===== src/rtl/rename.sv =====
// Rename/dispatch stage: allocates ROB ids, drives RAT lookups and resolves operands for the RS.
// Optional x0 handling is enabled by defining RENAME_X0_EN.
module rename #(
  parameter int OPW = 16
) (
  input  logic           clk,
  input  logic           rst,
  input  logic           decode_rename_valid,
  input  logic [OPW-1:0] decode_rename_op,
  input  logic [31:0]    decode_rename_imm,
  input  logic [5:0]     decode_rename_rd,
  input  logic [4:0]     decode_rename_rs1,
  input  logic [4:0]     decode_rename_rs2,
  output logic           rename_stall,
  output logic           rename_rat_valid,
  output logic [5:0]     rename_rat_rd,
  output logic [7:0]     rename_rat_robid,
  output logic [4:0]     rename_rat_rs1,
  output logic [4:0]     rename_rat_rs2,
  input  logic           rat_rs1_valid,
  input  logic [31:0]    rat_rs1_tagval,
  input  logic           rat_rs2_valid,
  input  logic [31:0]    rat_rs2_tagval,
  input  logic           rob_full,
  input  logic           rob_flush,
  output logic           rename_rob_valid,
  output logic [5:0]     rename_rob_rd,
  output logic [7:0]     rename_rob_robid,
  input  logic           wb_valid,
  input  logic           wb_error,
  input  logic [7:0]     wb_robid,
  input  logic [5:0]     wb_rd,
  input  logic [31:0]    wb_result,
  input  logic           rs_stall,
  output logic           rename_rs_valid,
  output logic [OPW-1:0] rename_rs_op,
  output logic [31:0]    rename_rs_imm,
  output logic [7:0]     rename_rs_robid,
  output logic [5:0]     rename_rs_rd,
  output logic           rename_rs_rs1_valid,
  output logic [31:0]    rename_rs_rs1_tagval,
  output logic           rename_rs_rs2_valid,
  output logic [31:0]    rename_rs_rs2_tagval
);

  logic [7:0]     robid_cnt;
  logic           b_valid;
  logic           b_fresh;
  logic [OPW-1:0] b_op;
  logic [31:0]    b_imm;
  logic [5:0]     b_rd;
  logic [7:0]     b_robid;
  logic           h1_valid;
  logic [31:0]    h1_tagval;
  logic           h2_valid;
  logic [31:0]    h2_tagval;
  logic           cwb_valid;
  logic [6:0]     cwb_robid;
  logic [31:0]    cwb_result;

  logic           fire;
  logic           live_ok;
  logic [5:0]     eff_rd;
  logic           src1_valid;
  logic [31:0]    src1_tagval;
  logic           src2_valid;
  logic [31:0]    src2_tagval;
  logic [32:0]    res1;
  logic [32:0]    res2;
  logic           unused_wb;

  assign unused_wb = &{1'b0, wb_rd[4:0], wb_robid[7]};

  assign rename_stall = rob_full | (b_valid & rs_stall);
  assign fire         = decode_rename_valid & ~rename_stall & ~rob_flush;
  assign live_ok      = wb_valid & ~wb_error & wb_rd[5];

`ifdef RENAME_X0_EN
  logic b_rs1_zero;
  logic b_rs2_zero;
  assign eff_rd = {decode_rename_rd[5] & (decode_rename_rd[4:0] != 5'd0), decode_rename_rd[4:0]};
`else
  assign eff_rd = decode_rename_rd;
`endif

  assign rename_rat_valid = fire;
  assign rename_rat_rd    = eff_rd;
  assign rename_rat_robid = robid_cnt;
  assign rename_rat_rs1   = decode_rename_rs1;
  assign rename_rat_rs2   = decode_rename_rs2;
  assign rename_rob_valid = fire;
  assign rename_rob_rd    = eff_rd;
  assign rename_rob_robid = robid_cnt;

  // Tags compare on [6:0]; the captured wb covers the lookup cycle the RAT could not see.
  function automatic logic [32:0] resolve(
    input logic        sv,
    input logic [31:0] st,
    input logic        cv,
    input logic [6:0]  cid,
    input logic [31:0] cres,
    input logic        lv,
    input logic [6:0]  lid,
    input logic [31:0] lres
  );
    if (sv)
      return {1'b1, st};
    else if (cv && (st[6:0] == cid))
      return {1'b1, cres};
    else if (lv && (st[6:0] == lid))
      return {1'b1, lres};
    else
      return {1'b0, 25'b0, st[6:0]};
  endfunction

  always_comb begin
    src1_valid  = b_fresh ? rat_rs1_valid  : h1_valid;
    src1_tagval = b_fresh ? rat_rs1_tagval : h1_tagval;
    src2_valid  = b_fresh ? rat_rs2_valid  : h2_valid;
    src2_tagval = b_fresh ? rat_rs2_tagval : h2_tagval;
    res1 = resolve(src1_valid, src1_tagval, cwb_valid, cwb_robid, cwb_result,
                   live_ok, wb_robid[6:0], wb_result);
    res2 = resolve(src2_valid, src2_tagval, cwb_valid, cwb_robid, cwb_result,
                   live_ok, wb_robid[6:0], wb_result);
`ifdef RENAME_X0_EN
    if (b_rs1_zero) res1 = {1'b1, 32'b0};
    if (b_rs2_zero) res2 = {1'b1, 32'b0};
`endif
  end

  assign rename_rs_valid      = b_valid;
  assign rename_rs_op         = b_op;
  assign rename_rs_imm        = b_imm;
  assign rename_rs_robid      = b_robid;
  assign rename_rs_rd         = b_rd;
  assign rename_rs_rs1_valid  = res1[32];
  assign rename_rs_rs1_tagval = res1[31:0];
  assign rename_rs_rs2_valid  = res2[32];
  assign rename_rs_rs2_tagval = res2[31:0];

  always_ff @(posedge clk or posedge rst) begin
    if (rst) begin
      robid_cnt  <= 8'd0;
      b_valid    <= 1'b0;
      b_fresh    <= 1'b0;
      b_op       <= '0;
      b_imm      <= 32'd0;
      b_rd       <= 6'd0;
      b_robid    <= 8'd0;
      h1_valid   <= 1'b0;
      h1_tagval  <= 32'd0;
      h2_valid   <= 1'b0;
      h2_tagval  <= 32'd0;
      cwb_valid  <= 1'b0;
      cwb_robid  <= 7'd0;
      cwb_result <= 32'd0;
    end else begin
      if (rob_flush) begin
        b_valid   <= 1'b0;
        b_fresh   <= 1'b0;
        robid_cnt <= 8'd0;
      end else if (fire) begin
        b_valid    <= 1'b1;
        b_fresh    <= 1'b1;
        b_op       <= decode_rename_op;
        b_imm      <= decode_rename_imm;
        b_rd       <= eff_rd;
        b_robid    <= robid_cnt;
        robid_cnt  <= robid_cnt + 8'd1;
        cwb_valid  <= live_ok;
        cwb_robid  <= wb_robid[6:0];
        cwb_result <= wb_result;
      end else begin
        b_fresh <= 1'b0;
        if (b_valid && !rs_stall)
          b_valid <= 1'b0;
      end
      // Absorb writebacks that land while the RS is stalling us.
      if (b_valid && rs_stall) begin
        h1_valid  <= res1[32];
        h1_tagval <= res1[31:0];
        h2_valid  <= res2[32];
        h2_tagval <= res2[31:0];
      end
    end
  end

`ifdef RENAME_X0_EN
  always_ff @(posedge clk or posedge rst) begin
    if (rst) begin
      b_rs1_zero <= 1'b0;
      b_rs2_zero <= 1'b0;
    end else if (fire && !rob_flush) begin
      b_rs1_zero <= (decode_rename_rs1 == 5'd0);
      b_rs2_zero <= (decode_rename_rs2 == 5'd0);
    end
  end
`endif

endmodule

===== config.mk =====
export PLATFORM = asap7
export DESIGN_NAME = rename
export DESIGN_NICKNAME = d
export VERILOG_FILES = /design/src/rtl/rename.sv
export SDC_FILE = /design/constraint.sdc
export NUM_CORES = 1
export LEC_CHECK = 0
export ABC_AREA = 0
export BUFFER_PORTS_ARGS = -buffer_cell BUFx2_ASAP7_75t_R
export CORE_ASPECT_RATIO = 1.4
export CORE_MARGIN = 2.5
export CORE_UTILIZATION = 45
export CORNER = BC
export CTS_CLUSTER_DIAMETER = 10
export DETAILED_ROUTE_END_ITERATION = 6
export GPL_ROUTABILITY_DRIVEN = 0
export GPL_TIMING_DRIVEN = 0
export PLACE_DENSITY = 0.77
export SETUP_SLACK_MARGIN = 50.0
export SLEW_MARGIN = 15
export SYNTH_ARGS = -nofsm -noshare
export SYNTH_HDL_FRONTEND = slang
export SYNTH_SLANG_ARGS = --single-unit
export TNS_END_PERCENT = 30

===== constraint.sdc =====
# times in ps, capacitances in fF
create_clock -name clk -period 400 [get_ports clk]
set_input_delay 60 -clock clk [delete_from_list [all_inputs] [get_ports clk]]
set_output_delay 60 -clock clk [all_outputs]
set_load 3 [all_outputs]

===== asap7_excerpts/config.mk =====
# Excerpt of asap7/config.mk
# A value set with ?= is a default, which the design's own settings replace.
export DONT_USE_CELLS          = *x1p*_ASAP7* *xp*_ASAP7*
export DONT_USE_CELLS          += SDF* ICG*
export MIN_ROUTING_LAYER       ?= M2
export MIN_CLK_ROUTING_LAYER   ?= M4
export MAX_ROUTING_LAYER       ?= M7

===== asap7_excerpts/tech.lef =====
# Excerpt of asap7/lef/asap7_tech_1x_201209.lef
LAYER M2
  TYPE ROUTING ;
  DIRECTION HORIZONTAL ;
  WIDTH 0.018 ;
  PITCH 0.045 0.036 ;
END M2
LAYER M3
  TYPE ROUTING ;
  DIRECTION VERTICAL ;
  PITCH 0.036 ;
  WIDTH 0.018 ;
END M3
LAYER M4
  TYPE ROUTING ;
  DIRECTION HORIZONTAL ;
  PITCH 0.048 ;
  WIDTH 0.024 ;
END M4
LAYER M5
  TYPE ROUTING ;
  DIRECTION VERTICAL ;
  PITCH 0.048 ;
  WIDTH 0.024 ;
END M5
LAYER M6
  TYPE ROUTING ;
  DIRECTION HORIZONTAL ;
  PITCH 0.064 ;
  WIDTH 0.032 ;
END M6
LAYER M7
  TYPE ROUTING ;
  DIRECTION VERTICAL ;
  PITCH 0.064 ;
  WIDTH 0.032 ;
  TYPE ROUTING ;
  DIRECTION VERTICAL ;
END M7
# Excerpt of asap7/lef/asap7sc7p5t_28_R_1x_220121a.lef
SITE asap7sc7p5t
  CLASS CORE ;
  SIZE 0.054 BY 0.270 ;
END asap7sc7p5t

===== asap7_excerpts/setRC.tcl =====
# Excerpt of asap7/setRC.tcl
# kohm/um and fF/um, for estimates until the routed wires are extracted.
set_layer_rc -layer M2 -resistance 4.62311E-02 -capacitance 1.84542E-01
set_layer_rc -layer M3 -resistance 3.63251E-02 -capacitance 1.53955E-01
set_layer_rc -layer M4 -resistance 2.03083E-02 -capacitance 1.89434E-01
set_layer_rc -layer M5 -resistance 1.93005E-02 -capacitance 1.71593E-01
set_layer_rc -layer M6 -resistance 1.18619E-02 -capacitance 1.76146E-01
set_layer_rc -layer M7 -resistance 1.25311E-02 -capacitance 1.47030E-01
set_wire_rc -signal -resistance 3.23151E-02 -capacitance 1.73323E-01
set_wire_rc -clock -resistance 5.13971E-02 -capacitance 1.44549E-01

===== asap7_excerpts/cells.lib =====
/* Parts of the Liberty data used for synthesis and timing (excerpt, values as in the source). It
   holds, for a selection of cell families, the type with the most instances after synthesis of the
   first run. Some cells of the worst setup path after synthesis of the first run are included.
   Delay tables are given for some arcs of that path, cut to the rows and columns near its slews and
   loads. Units and nominal conditions, the same in each file, are given once. Everything else is
   left out. */
/* asap7/lib/NLDM/asap7sc7p5t_INVBUF_RVT_FF_nldm_220122.lib.gz */
library (asap7sc7p5t_INVBUF_RVT_FF_nldm_211120) {
  delay_model : table_lookup;
  capacitive_load_unit (1,ff);
  leakage_power_unit : "1pW";
  time_unit : "1ps";
  voltage_unit : "1V";
  nom_temperature : 0;
  nom_voltage : 0.77;
  operating_conditions (PVT_0P77V_0C) {
    process : 1;
    temperature : 0;
    voltage : 0.77;
  }
  lu_table_template (delay_template_7x7_x1) {
    variable_1 : input_net_transition;
    variable_2 : total_output_net_capacitance;
  }
  cell (BUFx12f_ASAP7_75t_R) {
    area : 0.26244;
    pin (Y) {
      direction : output;
      function : "A";
      timing () {
        related_pin : "A";
        timing_sense : positive_unate;
        timing_type : combinational;
        cell_rise (delay_template_7x7_x1) {
          index_1 ("10, 20");
          index_2 ("5.76, 11.52");
          values ( \
            "13.2901, 15.1454", \
            "15.7783, 17.655" \
          );
        }
      }
    }
    pin (A) {
      direction : input;
      capacitance : 2.60175;
    }
  }
  cell (INVx1_ASAP7_75t_R) {
    area : 0.04374;
    leakage_power () {
      value : 32.6162;
    }
    pin (Y) {
      direction : output;
      function : "!A";
    }
    pin (A) {
      direction : input;
      capacitance : 0.683716;
    }
  }
  cell (INVx4_ASAP7_75t_R) {
    area : 0.08748;
    pin (Y) {
      direction : output;
      function : "!A";
      timing () {
        related_pin : "A";
        timing_sense : negative_unate;
        timing_type : combinational;
        cell_rise (delay_template_7x7_x1) {
          index_1 ("40, 80, 160");
          index_2 ("2.88, 5.76, 11.52, 23.04");
          values ( \
            "11.0882, 15.041, 21.2557, 30.6438", \
            "14.8616, 20.26, 28.5078, 41.0482", \
            "20.4777, 27.5281, 38.6794, 55.2706" \
          );
        }
      }
    }
    pin (A) {
      direction : input;
      capacitance : 2.5933;
    }
  }
}
/* asap7/lib/NLDM/asap7sc7p5t_OA_RVT_FF_nldm_211120.lib.gz */
library (asap7sc7p5t_OA_RVT_FF_nldm_211120) {
  lu_table_template (delay_template_7x7_x1) {
    variable_1 : input_net_transition;
    variable_2 : total_output_net_capacitance;
  }
  cell (OA21x2_ASAP7_75t_R) {
    area : 0.10206;
    leakage_power () {
      value : 118.393;
    }
    pin (Y) {
      direction : output;
      function : "(A1 * B) + (A2 * B)";
    }
    pin (A1) {
      direction : input;
      capacitance : 0.618357;
    }
    pin (A2) {
      direction : input;
      capacitance : 0.64849;
    }
    pin (B) {
      direction : input;
      capacitance : 0.636321;
    }
  }
  cell (OA31x2_ASAP7_75t_R) {
    area : 0.2187;
    pin (Y) {
      direction : output;
      function : "(A1 * B1) + (A2 * B1) + (A3 * B1)";
      timing () {
        related_pin : "A3";
        timing_sense : positive_unate;
        timing_type : combinational;
        cell_rise (delay_template_7x7_x1) {
          index_1 ("10, 20");
          index_2 ("1.44, 2.88, 5.76");
          values ( \
            "19.6394, 22.3431, 26.8892", \
            "22.4587, 25.1474, 29.6834" \
          );
        }
      }
    }
    pin (A1) {
      direction : input;
      capacitance : 0.976859;
    }
    pin (A2) {
      direction : input;
      capacitance : 0.981166;
    }
    pin (A3) {
      direction : input;
      capacitance : 1.15869;
    }
    pin (B1) {
      direction : input;
      capacitance : 0.556164;
    }
  }
}
/* asap7/lib/NLDM/asap7sc7p5t_SIMPLE_RVT_FF_nldm_211120.lib.gz */
library (asap7sc7p5t_SIMPLE_RVT_FF_nldm_250407) {
  lu_table_template (delay_template_7x7) {
    variable_1 : input_net_transition;
    variable_2 : total_output_net_capacitance;
  }
  cell (AND2x4_ASAP7_75t_R) {
    area : 0.1458;
    pin (Y) {
      direction : output;
      function : "(A * B)";
      timing () {
        related_pin : "A";
        timing_sense : positive_unate;
        timing_type : combinational;
        cell_fall (delay_template_7x7) {
          index_1 ("5, 10, 20");
          index_2 ("2.88, 5.76, 11.52");
          values ( \
            "14.2719, 16.503, 20.3198", \
            "15.9704, 18.202, 22.021", \
            "19.2737, 21.5035, 25.3264" \
          );
        }
      }
    }
    pin (A) {
      direction : input;
      capacitance : 1.12829;
    }
    pin (B) {
      direction : input;
      capacitance : 1.0873;
    }
  }
  cell (NAND2x1_ASAP7_75t_R) {
    area : 0.08748;
    pin (Y) {
      direction : output;
      function : "(!A) + (!B)";
      timing () {
        related_pin : "A";
        timing_sense : negative_unate;
        timing_type : combinational;
        cell_fall (delay_template_7x7) {
          index_1 ("10, 20");
          index_2 ("0.72, 1.44, 2.88");
          values ( \
            "6.52672, 8.19198, 11.166", \
            "7.63134, 9.55224, 12.9468" \
          );
        }
      }
    }
    pin (A) {
      direction : input;
      capacitance : 1.07898;
    }
    pin (B) {
      direction : input;
      capacitance : 1.08055;
    }
  }
}
/* asap7/lib/NLDM/asap7sc7p5t_SEQ_RVT_FF_nldm_220123.lib */
library (asap7sc7p5t_SEQ_RVT_FF_nldm_220123) {
  lu_table_template (delay_template_7x7) {
    variable_1 : input_net_transition;
    variable_2 : total_output_net_capacitance;
  }
  cell (DFFASRHQNx1_ASAP7_75t_R) {
    area : 0.37908;
    leakage_power () {
      value : 190.671;
    }
    pin (QN) {
      direction : output;
      function : "IQN";
      timing () {
        related_pin : "CLK";
        timing_sense : non_unate;
        timing_type : rising_edge;
        cell_fall (delay_template_7x7) {
          index_1 ("5, 10");
          index_2 ("5.76, 11.52");
          values ( \
            "56.3899, 71.9257", \
            "57.9249, 73.4601" \
          );
        }
      }
    }
    pin (CLK) {
      direction : input;
      capacitance : 0.503152;
    }
    pin (D) {
      direction : input;
      capacitance : 0.623429;
    }
    pin (RESETN) {
      direction : input;
      capacitance : 0.802909;
    }
    pin (SETN) {
      direction : input;
      capacitance : 1.16446;
    }
    ff (IQN,IQNN) {
      clear : "!SETN";
      clocked_on : "CLK";
      next_state : "!D";
      preset : "!RESETN";
    }
  }
}

# --- After elaboration in Yosys (flattened, before gate mapping) ---
# Cells that the tools add are included.
word_totals:
  ff_bits: 178
  latch_bits: 0
  ramBits: 0
  rom_bits: 0
  in_bits: 184
  output_inout_bits: 170
  wordCells: 55
  mem_count: 0
classes:
  addsub: 1
  multipliers: 0
  n_div: 0
  magnitude_cmp: 0
  eq_ne: 4
  n_shift: 0
  n_mux: 17
  bitwise_logic: 9
  n_reduce_logical: 10
ops:
  columns: ["operator", "n"]
  rows:
  - ["$mux 33", 6]
  - ["$mux 32", 2]
  - ["$eq 7x7->1", 4]
  - ["$mux 8", 2]
  - ["$add 8x1->8 const B", 1]
  - ["$mux 1", 7]
  - ["$logic_and 1x1->1", 6]
  - ["$and 1x1->1", 5]
  - ["$not 1->1", 3]
  - ["$reduce_bool 3->1", 1]
  - ["$reduce_and 2->1", 1]
  - ["$reduce_bool 2->1", 1]
  - ["$logic_not 1->1", 1]
  - ["$or 1x1->1", 1]

# --- Depth between registers and ports, before layout ---
# Gate-level depths: netlist of the first run.
depth:
  word_depth: 7
  mapped_depth: 11
  depth_no_buf: 8

# --- Least setup slack after synthesis of the first run ---
# No wires, ideal clock.
synth_timing:
  kind: "register -> output"
  from: "register b_fresh"
  to: "output rename_rs_rs1_tagval[10]"
  arrival_ps: 258.3
  t_required_ps: 340.0
  slack_ps: 81.7
  stages_incl_launch_ff: 12
  path_buffers: 3
  cell_sequence: "DFFASRHQNx1 -> INVx4 -> BUFx12f -> AND2x2 -> OA31x2 -> NAND2x1 -> OR4x1 -> BUFx3 -> AND2x4 -> BUFx3 -> AO22x1 -> OA21x2"
synth_between:
  elab_chain_len: 6
  word_cells_on_any_way: 9
  cone_classes: "eq/ne (2); mux (5); reduce/logical (2)"
synth_rtl:
  columns: ["item", "line", "text"]
  rows:
  - ["from (decl)", "48", "logic b_fresh;"]
  - ["from (signal assigned)", "145", "b_fresh <= 1'b0;"]
  - ["from (signal assigned)", "160", "b_fresh <= 1'b0;"]
  - ["from (signal assigned)", "164", "b_fresh <= 1'b1;"]
  - ["$mux 32", "118", "src1_tagval = b_fresh ? rat_rs1_tagval : h1_tagval;"]
  - ["$eq 7x7->1", "110", "else if (lv && (st[6:0] == lid))"]
  - ["$logic_and 1x1->1", "110", null]
  - ["$mux 33", "110", null]
  - ["$mux 33", "108", "else if (cv && (st[6:0] == cid))"]
  - ["$mux 33 *", "106", "if (sv)"]
  - ["to (decl)", "41", "output logic [31:0] rename_rs_rs1_tagval,"]
# Every way passes the cells marked *; elsewhere a longest branch is shown, timed or not.

# --- Worst setup path in the final report of the first run ---
layout_timing:
  from: "register b_fresh"
  to: "output rename_rs_rs1_tagval[18]"
# Same word-level chain as after synthesis.

# --- Cells and area after synthesis of the first run, for the excerpt's cell types ---
synth_cell_usage:
  columns: ["cell", "n", "total_area_um2"]
  rows:
  - ["DFFASRHQNx1", 178, 67.476]
  - ["OA21x2", 175, 17.860]
  - ["INVx1", 136, 5.949]
  - ["NAND2x1", 99, 8.661]
  - ["OA31x2", 26, 5.686]
  - ["BUFx12f", 2, 0.525]
  - ["AND2x4", 2, 0.292]
  - ["INVx4", 1, 0.087]
  - ["types not in the excerpt (35)", 675, 66.135]
  - ["total", 1294, 172.671]

# --- Slew, load and delay along the worst setup path after synthesis of the first run ---
# No wires, ideal clock.
synth_path_start:
  kind: "register -> output"
  launch_clk_at_ps: 0.0
synth_path_arcs:
  columns: ["cell", "pins", "edges", "input_slew_ps", "fanout", "output_load_fF", "arc_delay_ps"]
  rows:
  - ["DFFASRHQNx1", "CLK->QN", "rise->fall", 0.0, 4, 5.83, 55.0]
  - ["INVx4", "A->Y", "fall->rise", 40.8, 4, 6.33, 15.8]
  - ["BUFx12f", "A->Y", "rise->rise", 19.3, 10, 10.28, 17.1]
  - ["AND2x2", "A->Y", "rise->rise", 10.0, 5, 4.52, 20.6]
  - ["OA31x2", "A3->Y", "rise->rise", 17.3, 2, 1.64, 22.1]
  - ["NAND2x1", "A->Y", "rise->fall", 10.4, 1, 0.63, 6.4]
  - ["OR4x1", "D->Y", "fall->fall", 8.5, 1, 0.69, 25.9]
  - ["BUFx3", "A->Y", "fall->fall", 9.8, 9, 6.70, 18.8]
  - ["AND2x4", "A->Y", "fall->fall", 14.3, 7, 3.56, 17.9]
  - ["BUFx3", "A->Y", "fall->fall", 8.1, 10, 4.34, 16.2]
  - ["AO22x1", "B1->Y", "fall->fall", 10.5, 2, 1.30, 21.4]
  - ["OA21x2", "A2->Y", "fall->fall", 10.9, 1, 3.00, 21.2]
synth_path_end:
  arrival_ps: 258.3
  t_required_ps: 340.0
  slack_ps: 81.7

==> run metrics, run 1 <==
status=complete, no violations; FF-to-FF Start=b_fresh; M3 WL=2700 µm; setup tns final=0 ps; CTS Buffer Depth=2; top cells by area, synth=DFFASRHQNx1, OA21x2, AO21x1, NOR2x1, NAND2x1; Die ar.=607 µm²; critical path startpoint category=register; Post-Route WL=5670 µm; CTS tree=built; share of cells above drive strength 1=0.484; final hold vios=0; static leakage=127 nW; Core Area=378 µm²; DRC errors left=0; relative slew slack=0.671; clock sink total=178; post-layout util=0.603; Via density=~7.3; Post-DRT Antenna Nets=0; DRT M2 WL=approximately 1700 µm; largest net degree at the start of global routing=between 50 and 60; worst skew pair latency=62 ps; pwr dens=around 14000 nW/µm²; Setup Crit Path Kind=register to output pin; Avg Cell Area, Syn=about 0.13 µm²; 1st-iter DRT viols=349; Detailed Place HPWL=4530 µm; Final min period=400 ps; area delta synth->final=32.1%; Seq cells post-synth=178; root buf cell=BUFx8; Initial Utilization=0.457; total power after layout=about 0.0032 W; max-cap violations=0; drt wl/cell=2.78 µm; top_reg_cell synth=DFFASRHQNx1; Place WS=42.3 ps; most frequent cell after synthesis=DFFASRHQNx1; Num CTS Buffers=17; crit path launch=b_fresh; global-route wire length before repair=8100 µm; vias in the first global route=13600; Hold Buf Count CTS=0; via count=around 15000; unrepaired setup endpoints after global routing=yes; worst vdd ir=6910 µV; Synth Instances=1294; Slew @ Worst Pin=105 ps; placed instance count=1980; Worst setup EP type=output pin; Worst-path clk slew=12 ps; drt first pass iters=4; post-synth top area share=0.391; crit-path max FO=6; Die W=approximately 22 µm; Die Ht=28.2 µm; port bufs=336; Final setup viols=0; fmax=2500 MHz; cell area after synthesis=173 µm²; CTS H-tree lvls=4; clk_skew=5.54 ps; Netlist cell types=43; GR Overflow Total=0; GRT Util Overall=0.108; Critical Path AT=340 ps; nets@finish=2038; top post-synthesis cells by count=DFFASRHQNx1, OA21x2, INVx1, BUFx2, AO21x1; CP required=approximately 340 ps; yosys warns=1; PnR worst setup slack=0.249 ps; Inserted Diodes=0; Post-synth ARST share=1.00; # IOs=354; row count=85; sequential element share of the synthesized area=0.391; fin cells=2037; Final Max Slew Viols=0; M4 wire len=1030 µm; Hold WC Path Type=input port to asynchronous set/reset pin; cell taking the most area after synthesis=DFFASRHQNx1; Tcrit/Tclk final=0.999
## final timing paths
kind	endpoint	slack, ps	depth (start not counted)
min in group clk	cwb_robid[4]	17	2
worst min register to register	rename_rs_robid[7]	49	2
max in group asynchronous	h1_tagval[13]	277	4
worst max register to register	h2_tagval[27]	96	11
worst max-delay path	rename_rs_rs1_tagval[18]	0.2	13
worst min-delay path	rename_rs_imm[23]	7	2
## cell type report
cell class	count	area (µm²)
tie cells	178	7.79
clock inverters	13	3.34
plain buffers	127	11.2
multi-input cells	852	90.3
flip-flops and latches	178	67.5
repair buffers	363	31.1
well taps	170	4.96
clock buffers	19	5.72
inverters	137	6.14
fillers	2013	150
## per-layer routing
metal,global-route usage,share of wire
M4,0.0732,0.18
M7,0,0
M5,0.0360,0.046
M6,0,0
M3,0.216,0.48
M2,0.205,0.30
## layout by cell type (no fill, tap or decap), types with 34 or more instances in the layout
cell and n:
BUFx2 389, NOR2x1 100, OR3x1 97, AO21x1 104, OA211x2 34, NAND2x1 91, DFFASRHQNx1 178, TIEHIx1 178
OA21x2 175, AND3x1 43, BUFx6f 56, INVx1 133
## stage by stage
step	hold slack [ps]	instance area, µm²
5_1_grt	5.76	228
6_report	6.94	228
3_5_place_dp	48.4	211
4_1_cts	8.30	223
3_3_place_gp	48.6	210
2_1_floorplan	46.9	180
## what timing repair did
| item | in CTS | in global routing |
|---|---|---|
| pin swaps | 16 | 48 |
| resized for setup | 71 | 99 |
| setup buffers | 11 | 9 |
| cloned | 4 | 1 |
| setup endpoints to repair | 68 | 68 |
## critical path, stage by stage (launching register included)
cell and delay [ps]:
DFFASRHQNx1 42, BUFx6f 19, BUFx12f 15, BUFx12f 14, AND2x4 15, OA21x2 18, AO211x2 16, OR4x1 27
BUFx6f 15, AND2x4 18, BUFx6f 15, AO22x2 22, OA21x2 19, BUFx6f 13
## report_power, final
group          switching, W  total [W]  internal [W]
registers         0.0000812   0.000881      0.000800
clock network      0.000338   0.000779      0.000441
logic              0.000726    0.00151      0.000785
total               0.00115    0.00317       0.00203
## sequential cells by signal, indices dropped and copies added (netlist names), 7 cells and up
name / flops
h1_tagval: 32
rename_rat_robid: 8
rename_rs_imm: 32
cwb_result: 32
rename_rs_op: 16
rename_rs_robid: 8
h2_tagval: 32
cwb_robid: 7
## cell families after synthesis
logic type	after synthesis	share of synthesized area
AOI/OAI and AO/OA	433	0.285
and+or+nand+nor	398	0.211
buffers and inverters	264	0.0939
other	1	0.000253
xor gates and xnor gates	20	0.0188
DFF	178	0.391
No activity file was read; power rests on OpenSTA's default activity.
==> inputs of run 2 (changes only) <==
CORE_MARGIN = default   (was 2.5)
==> run 2 against run 1 <==
Effect of this change:
- clock-buffer cell count fell by 2
- register-to-register slack improved by 5 ps
- design area fell by 1.4%
- largest power group unchanged
- critical path type unchanged
- combinational power fell by 4%
- clock skew fell by 0.16 ps
- clock power fell by 3.6%
- fmax rose by 0.22%
- cell count fell by 0.29%
- sequential power barely moved
- via count fell by 0.80%
- die area fell by 23%
==> run metrics, run 2 (synthesis results as in run 1) <==
row count=85 (unchanged); 1st-iter DRT viols=383 (+9.7%); area delta synth->final=30.2%; Tcrit/Tclk final=0.997 (-0.00215); root buf cell=BUFx8; largest net degree at the start of global routing=65 (+23%); Die ar.=467 µm² (-23%); Area after DPL=211 µm² (-0.15%); switching power=0.00112 W (-1.8%); drt first pass iters=5 (+1); commonest non-fill, non-tap cells in the layout=BUFx2, DFFASRHQNx1, TIEHIx1; critical path startpoint category=register; M3 WL=2520 µm (-6.9%); pwr dens=13700 nW/µm² (-1.5%); Seq. cell area=67.5 µm² (unchanged); worst skew pair latency=62 ps (about the same); # fillers=1997 (-0.79%); Core Area=379 µm² (+0.33%); GRT busiest layer=M3; CTS tree=built; Clock Power Share=0.244 (-0.002); Inserted Diodes=0 (unchanged); internal power=0.00195 W (-3.5%); placed instance count=1979 (-0.051%); Final setup viols=0 (unchanged); M4 wire len=803 µm (-22%); final hold vios=0 (unchanged); Initial Utilization=0.455 (-0.00149); Post-DRT Antenna Nets=0 (unchanged); commonest non-fill, non-tap cell in the layout=BUFx2; Final Max Slew Viols=0 (unchanged); Critical Path AT=339 ps (about the same); Setup Crit Path Kind=register to output pin; final instance area=225 µm² (-1.4%); static leakage=123 nW (-3.2%); Detailed Place HPWL=3960 µm (-13%); relative slew slack=0.481 (-0.190); via count=14700 (-0.80%); M2 Use GR=0.265 (+0.0602); Hold Buf Count CTS=0 (unchanged); drt wl/cell=2.51 µm (-10%); share of cells above drive strength 1=0.479 (-0.00489); max-cap violations=0 (unchanged); Worst-path clk slew=12 ps (about the same); nets@finish=2032 (-0.29%); vias in the first global route=13700 (+0.54%); CTS Buffer Depth=2 (unchanged); fin cells=2031 (-0.29%); Die Ht=25.2 µm (-11%); DRC errors left=0 (unchanged); clk_skew=5.38 ps (-0.159 ps); GRT Util Overall=0.129 (+0.0214); worst vdd ir=7110 µV (+2.8%); Sw Share=0.365 (+0.00396); port bufs=336 (unchanged); Hold WC Path Type=input port to asynchronous set/reset pin; fmax=2510 MHz (+0.22%); Worst setup EP type=output pin; crit-path max FO=10 (+4); CP required=340 ps (about the same); Die W=18.6 µm (-14%); Via density=7.26 (-0.51%); Final min period=399 ps (-0.862 ps); CTS H-tree lvls=4 (unchanged); area of the multi-input gates=90.2 µm² (-0.13%); GR Overflow Total=0 (unchanged); Slew @ Worst Pin=166 ps (+60.9 ps); M3 GRT Util=0.268 (+0.0523); status=complete, no violations; Post-Route WL=5090 µm (-10%); DRT M2 WL=1560 µm (-7.2%); GR M4 Demand/Resource=0.0620 (-0.0111); Num CTS Buffers=17 (unchanged); # IOs=354 (unchanged); Seq pwr share=0.286 (+0.008); unrepaired setup endpoints after global routing=yes; combinational share of power=0.470 (-0.007); global-route wire length before repair=7580 µm (-6.5%); clock sink total=178 (unchanged)
## run 2: cell type report
type                       instances  share of cell area
clock inverter                    15              0.0136
clock buffer                      17              0.0236
buffer                           127              0.0489
sequential                       178               0.300
timing repair buffer             357               0.129
multi-input combinational        852               0.401
inverter                         137              0.0272
tap                              170              0.0221
tie                              178              0.0346
## run 2: final timing paths
check / end / slack (ps) / depth (start not counted) / startpoint
max in group asynchronous: h2_tagval[10] / 262 / 4 / rst
hold reg to reg: rename_rs_robid[7] / 45 / 2 / rename_rat_robid[7]
setup reg to reg: h2_tagval[14] / 102 / 11 / b_fresh
hold / removal: rename_rs_imm[24] / 5 / 2 / rst
min in group clk: cwb_robid[4] / 20 / 2 / wb_robid[4]
setup / recovery: rename_rs_rs2_tagval[0] / 1 / 11 / b_fresh
## run 2: worst max-delay path: stages, from the launching register on
cell	delay, ps
DFFASRHQNx1	42
BUFx6f	19
BUFx12f	15
AND2x2	16
AO21x2	25
XOR2x2	26
AND4x2	35
BUFx6f	18
AOI21x1	11
OR2x2	26
AO21x1	22
BUFx3	16
## run 2: timing repair
| item | CTS | global route |
|---|---|---|
| setup endpoints to repair | 68 | 68 |
| gates resized for setup | 64 | 57 |
| pin swaps | 14 | 7 |
| setup buffers | 13 | 2 |
| gates cloned | 5 | 0 |
## run 2: per-stage QoR
step                hold slack (ps)  setup TNS, ps  total power, W  setup slack (ps)   util
floorplan                      46.9              0         0.00191              81.7      -
global placement               48.0              0         0.00223              43.1  0.553
detailed placement             48.5              0         0.00224              43.5  0.555
CTS                            9.56              0         0.00301              2.36  0.587
global route                   4.12           -162         0.00316             -6.88  0.593
finish                         4.99              0         0.00308              1.11  0.593
## run 2: per-layer routing
layer,vias to the layer above,part of all wire
M1,5303,-
M2,7921,0.31
M3,1309,0.49
M4,204,0.16
M5,0,0.042
M6,0,0
M7,-,0
## run 2: power groups by stage
stage               clock network [W]  registers, W  logic [W]
CTS                          0.000755      0.000882    0.00138
detailed placement                  0      0.000893    0.00134
floorplan                           0      0.000888    0.00103
finish                       0.000751      0.000881    0.00145
global route                 0.000777      0.000889    0.00150
global placement                    0      0.000896    0.00133
==> inputs of run 3 (changes only) <==
--- a/config.mk
+++ b/config.mk
@@ -21,3 +21,3 @@
 export SYNTH_HDL_FRONTEND = slang
 export SYNTH_SLANG_ARGS = --single-unit
-export TNS_END_PERCENT = 30
+export TNS_END_PERCENT = 1
==> constraint.sdc (replaced) <==
# times in ps, capacitances in fF
create_clock -name clk -period 400 [get_ports clk]
set_input_delay 60 -clock clk [delete_from_list [all_inputs] [get_ports clk]]
set_output_delay 60 -clock clk [all_outputs]
set_load 1 [all_outputs]
==> run 3 against run 2 <==
Effect of this change:
- largest power group unchanged
- worst setup slack better by 2.9 ps
- design area is 0.95% lower
- via count decreased by 0.79%
==> run metrics, run 3 (synthesis results as in run 1) <==
status=complete, no violations; static leakage=121 nW (-1.9%); Seq pwr share=0.305 (+0.019); clock sink total=178 (unchanged); GRT Util Overall=0.129 (-0.000265); nets@finish=2029 (-0.15%); share of cells above drive strength 1=0.481 (+0.00239); Inserted Diodes=0 (unchanged); 1st-iter DRT viols=379 (-1.0%); clk_skew=5.39 ps (+0.00627 ps); critical path startpoint category=register; Final Max Slew Viols=0 (unchanged); switching power=0.00100 W (-11%); relative slew slack=0.474 (-0.00674); Clock Power Share=0.260 (+0.016); delay of the slowest critical-path stage=42 ps (about the same); CTS Buffer Depth=2 (unchanged); port bufs=336 (unchanged); combinational share of power=0.435 (-0.035); Die Ht=25.2 µm (unchanged); Critical Path AT=336 ps (-3 ps); drt first pass iters=4 (-1); Final min period=396 ps (-2.93 ps); worst vdd ir=7040 µV (-1.0%); # IOs=354 (unchanged); GR Overflow Total=0 (unchanged); Setup Crit Path Kind=register to output pin; Hold WC Path Type=input port to asynchronous set/reset pin; Min Hold Slack=4.49 ps (-0.504 ps); DRC errors left=0 (unchanged); row count=85 (unchanged); root buf cell=BUFx8; worst skew pair latency=62 ps (about the same); most numerous cell on the critical path=BUFx6f; CP Cell Sequence=BUFx6f, INVx4, BUFx12f, AND2x2, OA21x2, AO211x2, OR4x1, BUFx6f, AND2x4, BUFx6f, AO22x1, OA21x2, BUFx2; Initial Utilization=0.455 (unchanged); Tcrit/Tclk final=0.990 (-0.00731); via count=14600 (-0.79%); total power after layout=0.00289 W (-6.1%); Core Area=379 µm² (unchanged); Sw Share=0.347 (-0.0182); Num CTS Buffers=17 (unchanged); internal power=0.00189 W (-3.4%); area delta synth->final=28.9%; Detailed Place HPWL=3960 µm (unchanged); Die W=18.6 µm (unchanged); Crit-path slowest cell=DFFASRHQNx1; Worst setup EP type=output pin; Worst-path clk slew=12 ps (about the same); pwr dens=13000 nW/µm² (-5.2%); Final setup viols=0 (unchanged); drt wl/cell=2.50 µm (-0.25%); commonest non-fill, non-tap cells in the layout=BUFx2, DFFASRHQNx1, TIEHIx1; max-cap violations=0 (unchanged); global-route wire length before repair=7560 µm (-0.22%); Via density=7.21 (-0.65%); Slew @ Worst Pin=168 ps (+2.16 ps); vias in the first global route=13700 (-0.036%); Die ar.=467 µm² (unchanged); commonest non-fill, non-tap cell in the layout=BUFx2; CP required=340 ps (about the same); fmax=2530 MHz (+0.74%); crit-path max FO=10 (unchanged); largest net degree at the start of global routing=65 (unchanged); unrepaired setup endpoints after global routing=yes; final hold vios=0 (unchanged); Post-DRT Antenna Nets=0 (unchanged); CTS tree=built; CTS H-tree lvls=4 (unchanged); Post-Route WL=5070 µm (-0.39%)
[run 3: cell types whose count changed in the layout (fill, tap and decap cells not counted), sizes merged]
cell / previous run / this run
BUF: 501 / 498
[run 3: layout make-up]
class / instances / area [µm²]
Multi-Input combinational cell: 852 / 90.2
Clock buffer: 17 / 5.31
Buffer: 127 / 10.9
Fill cell: 2023 / 157
Tap cell: 170 / 4.96
Sequential cell: 178 / 67.5
Timing Repair Buffer: 354 / 26.8
Inverter: 137 / 6.09
Tie cell: 178 / 7.79
Clock inverter: 15 / 3.05
[run 3: path summary, 6_finish.rpt]
path,start,end,slack [ps],cells past startpoint
min reg2reg,rename_rat_robid[7],rename_rs_robid[7],45,2
min,rst,rename_rs_imm[24],4,2
max,b_fresh,rename_rs_rs1_tagval[8],4,13
min in group clk,wb_robid[4],cwb_robid[4],20,2
max reg2reg,b_fresh,h2_tagval[14],113,12
max in group asynchronous,rst,h2_tagval[10],260,4
[run 3: through the flow]
stage               instances  instance area, µm²  setup TNS [ps]   util  setup WS (ps)
global placement         1977                 210               0  0.553           46.2
floorplan                1471                 180               0      -           85.1
detailed placement       1979                 211               0  0.555           46.5
finish                   2028                 223               0  0.587           4.04
CTS                      2027                 222               0  0.585           4.10
global route             2028                 223           -90.6  0.587          -3.83
[run 3: what timing repair did]
| item | in CTS | in global routing |
|---|---|---|
| cloned | 4 | 0 |
| hold buffers | 0 | 0 |
| gates resized for setup | 45 | 19 |
| setup buffers | 12 | 1 |
| pin swaps | 10 | 8 |
| setup endpoints to repair | 68 | 68 |
[run 3: power by group through the flow]
stage	registers, W	logic (W)	clock network [W]
after floorplan	0.000888	0.000912	0
after global placement	0.000896	0.00122	0
after detailed placement	0.000893	0.00123	0
after CTS	0.000882	0.00125	0.000755
after global routing	0.000889	0.00131	0.000777
final	0.000881	0.00126	0.000752
[run 3: critical path: cells and delay by family (launching register included)]
kind	cells	cell delay, ps
compound gates	4	76
buf+inv	6	87
flops	1	42
simple gates	3	64
[run 3: per-layer routing]
metal,vias up,global-route usage,wire (µm)
M1,5297,-,-
M2,7851,0.266,1550
M3,1282,0.266,2510
M4,188,0.0610,801
M5,2,0.0391,206
M6,0,0,0
M7,-,0,0
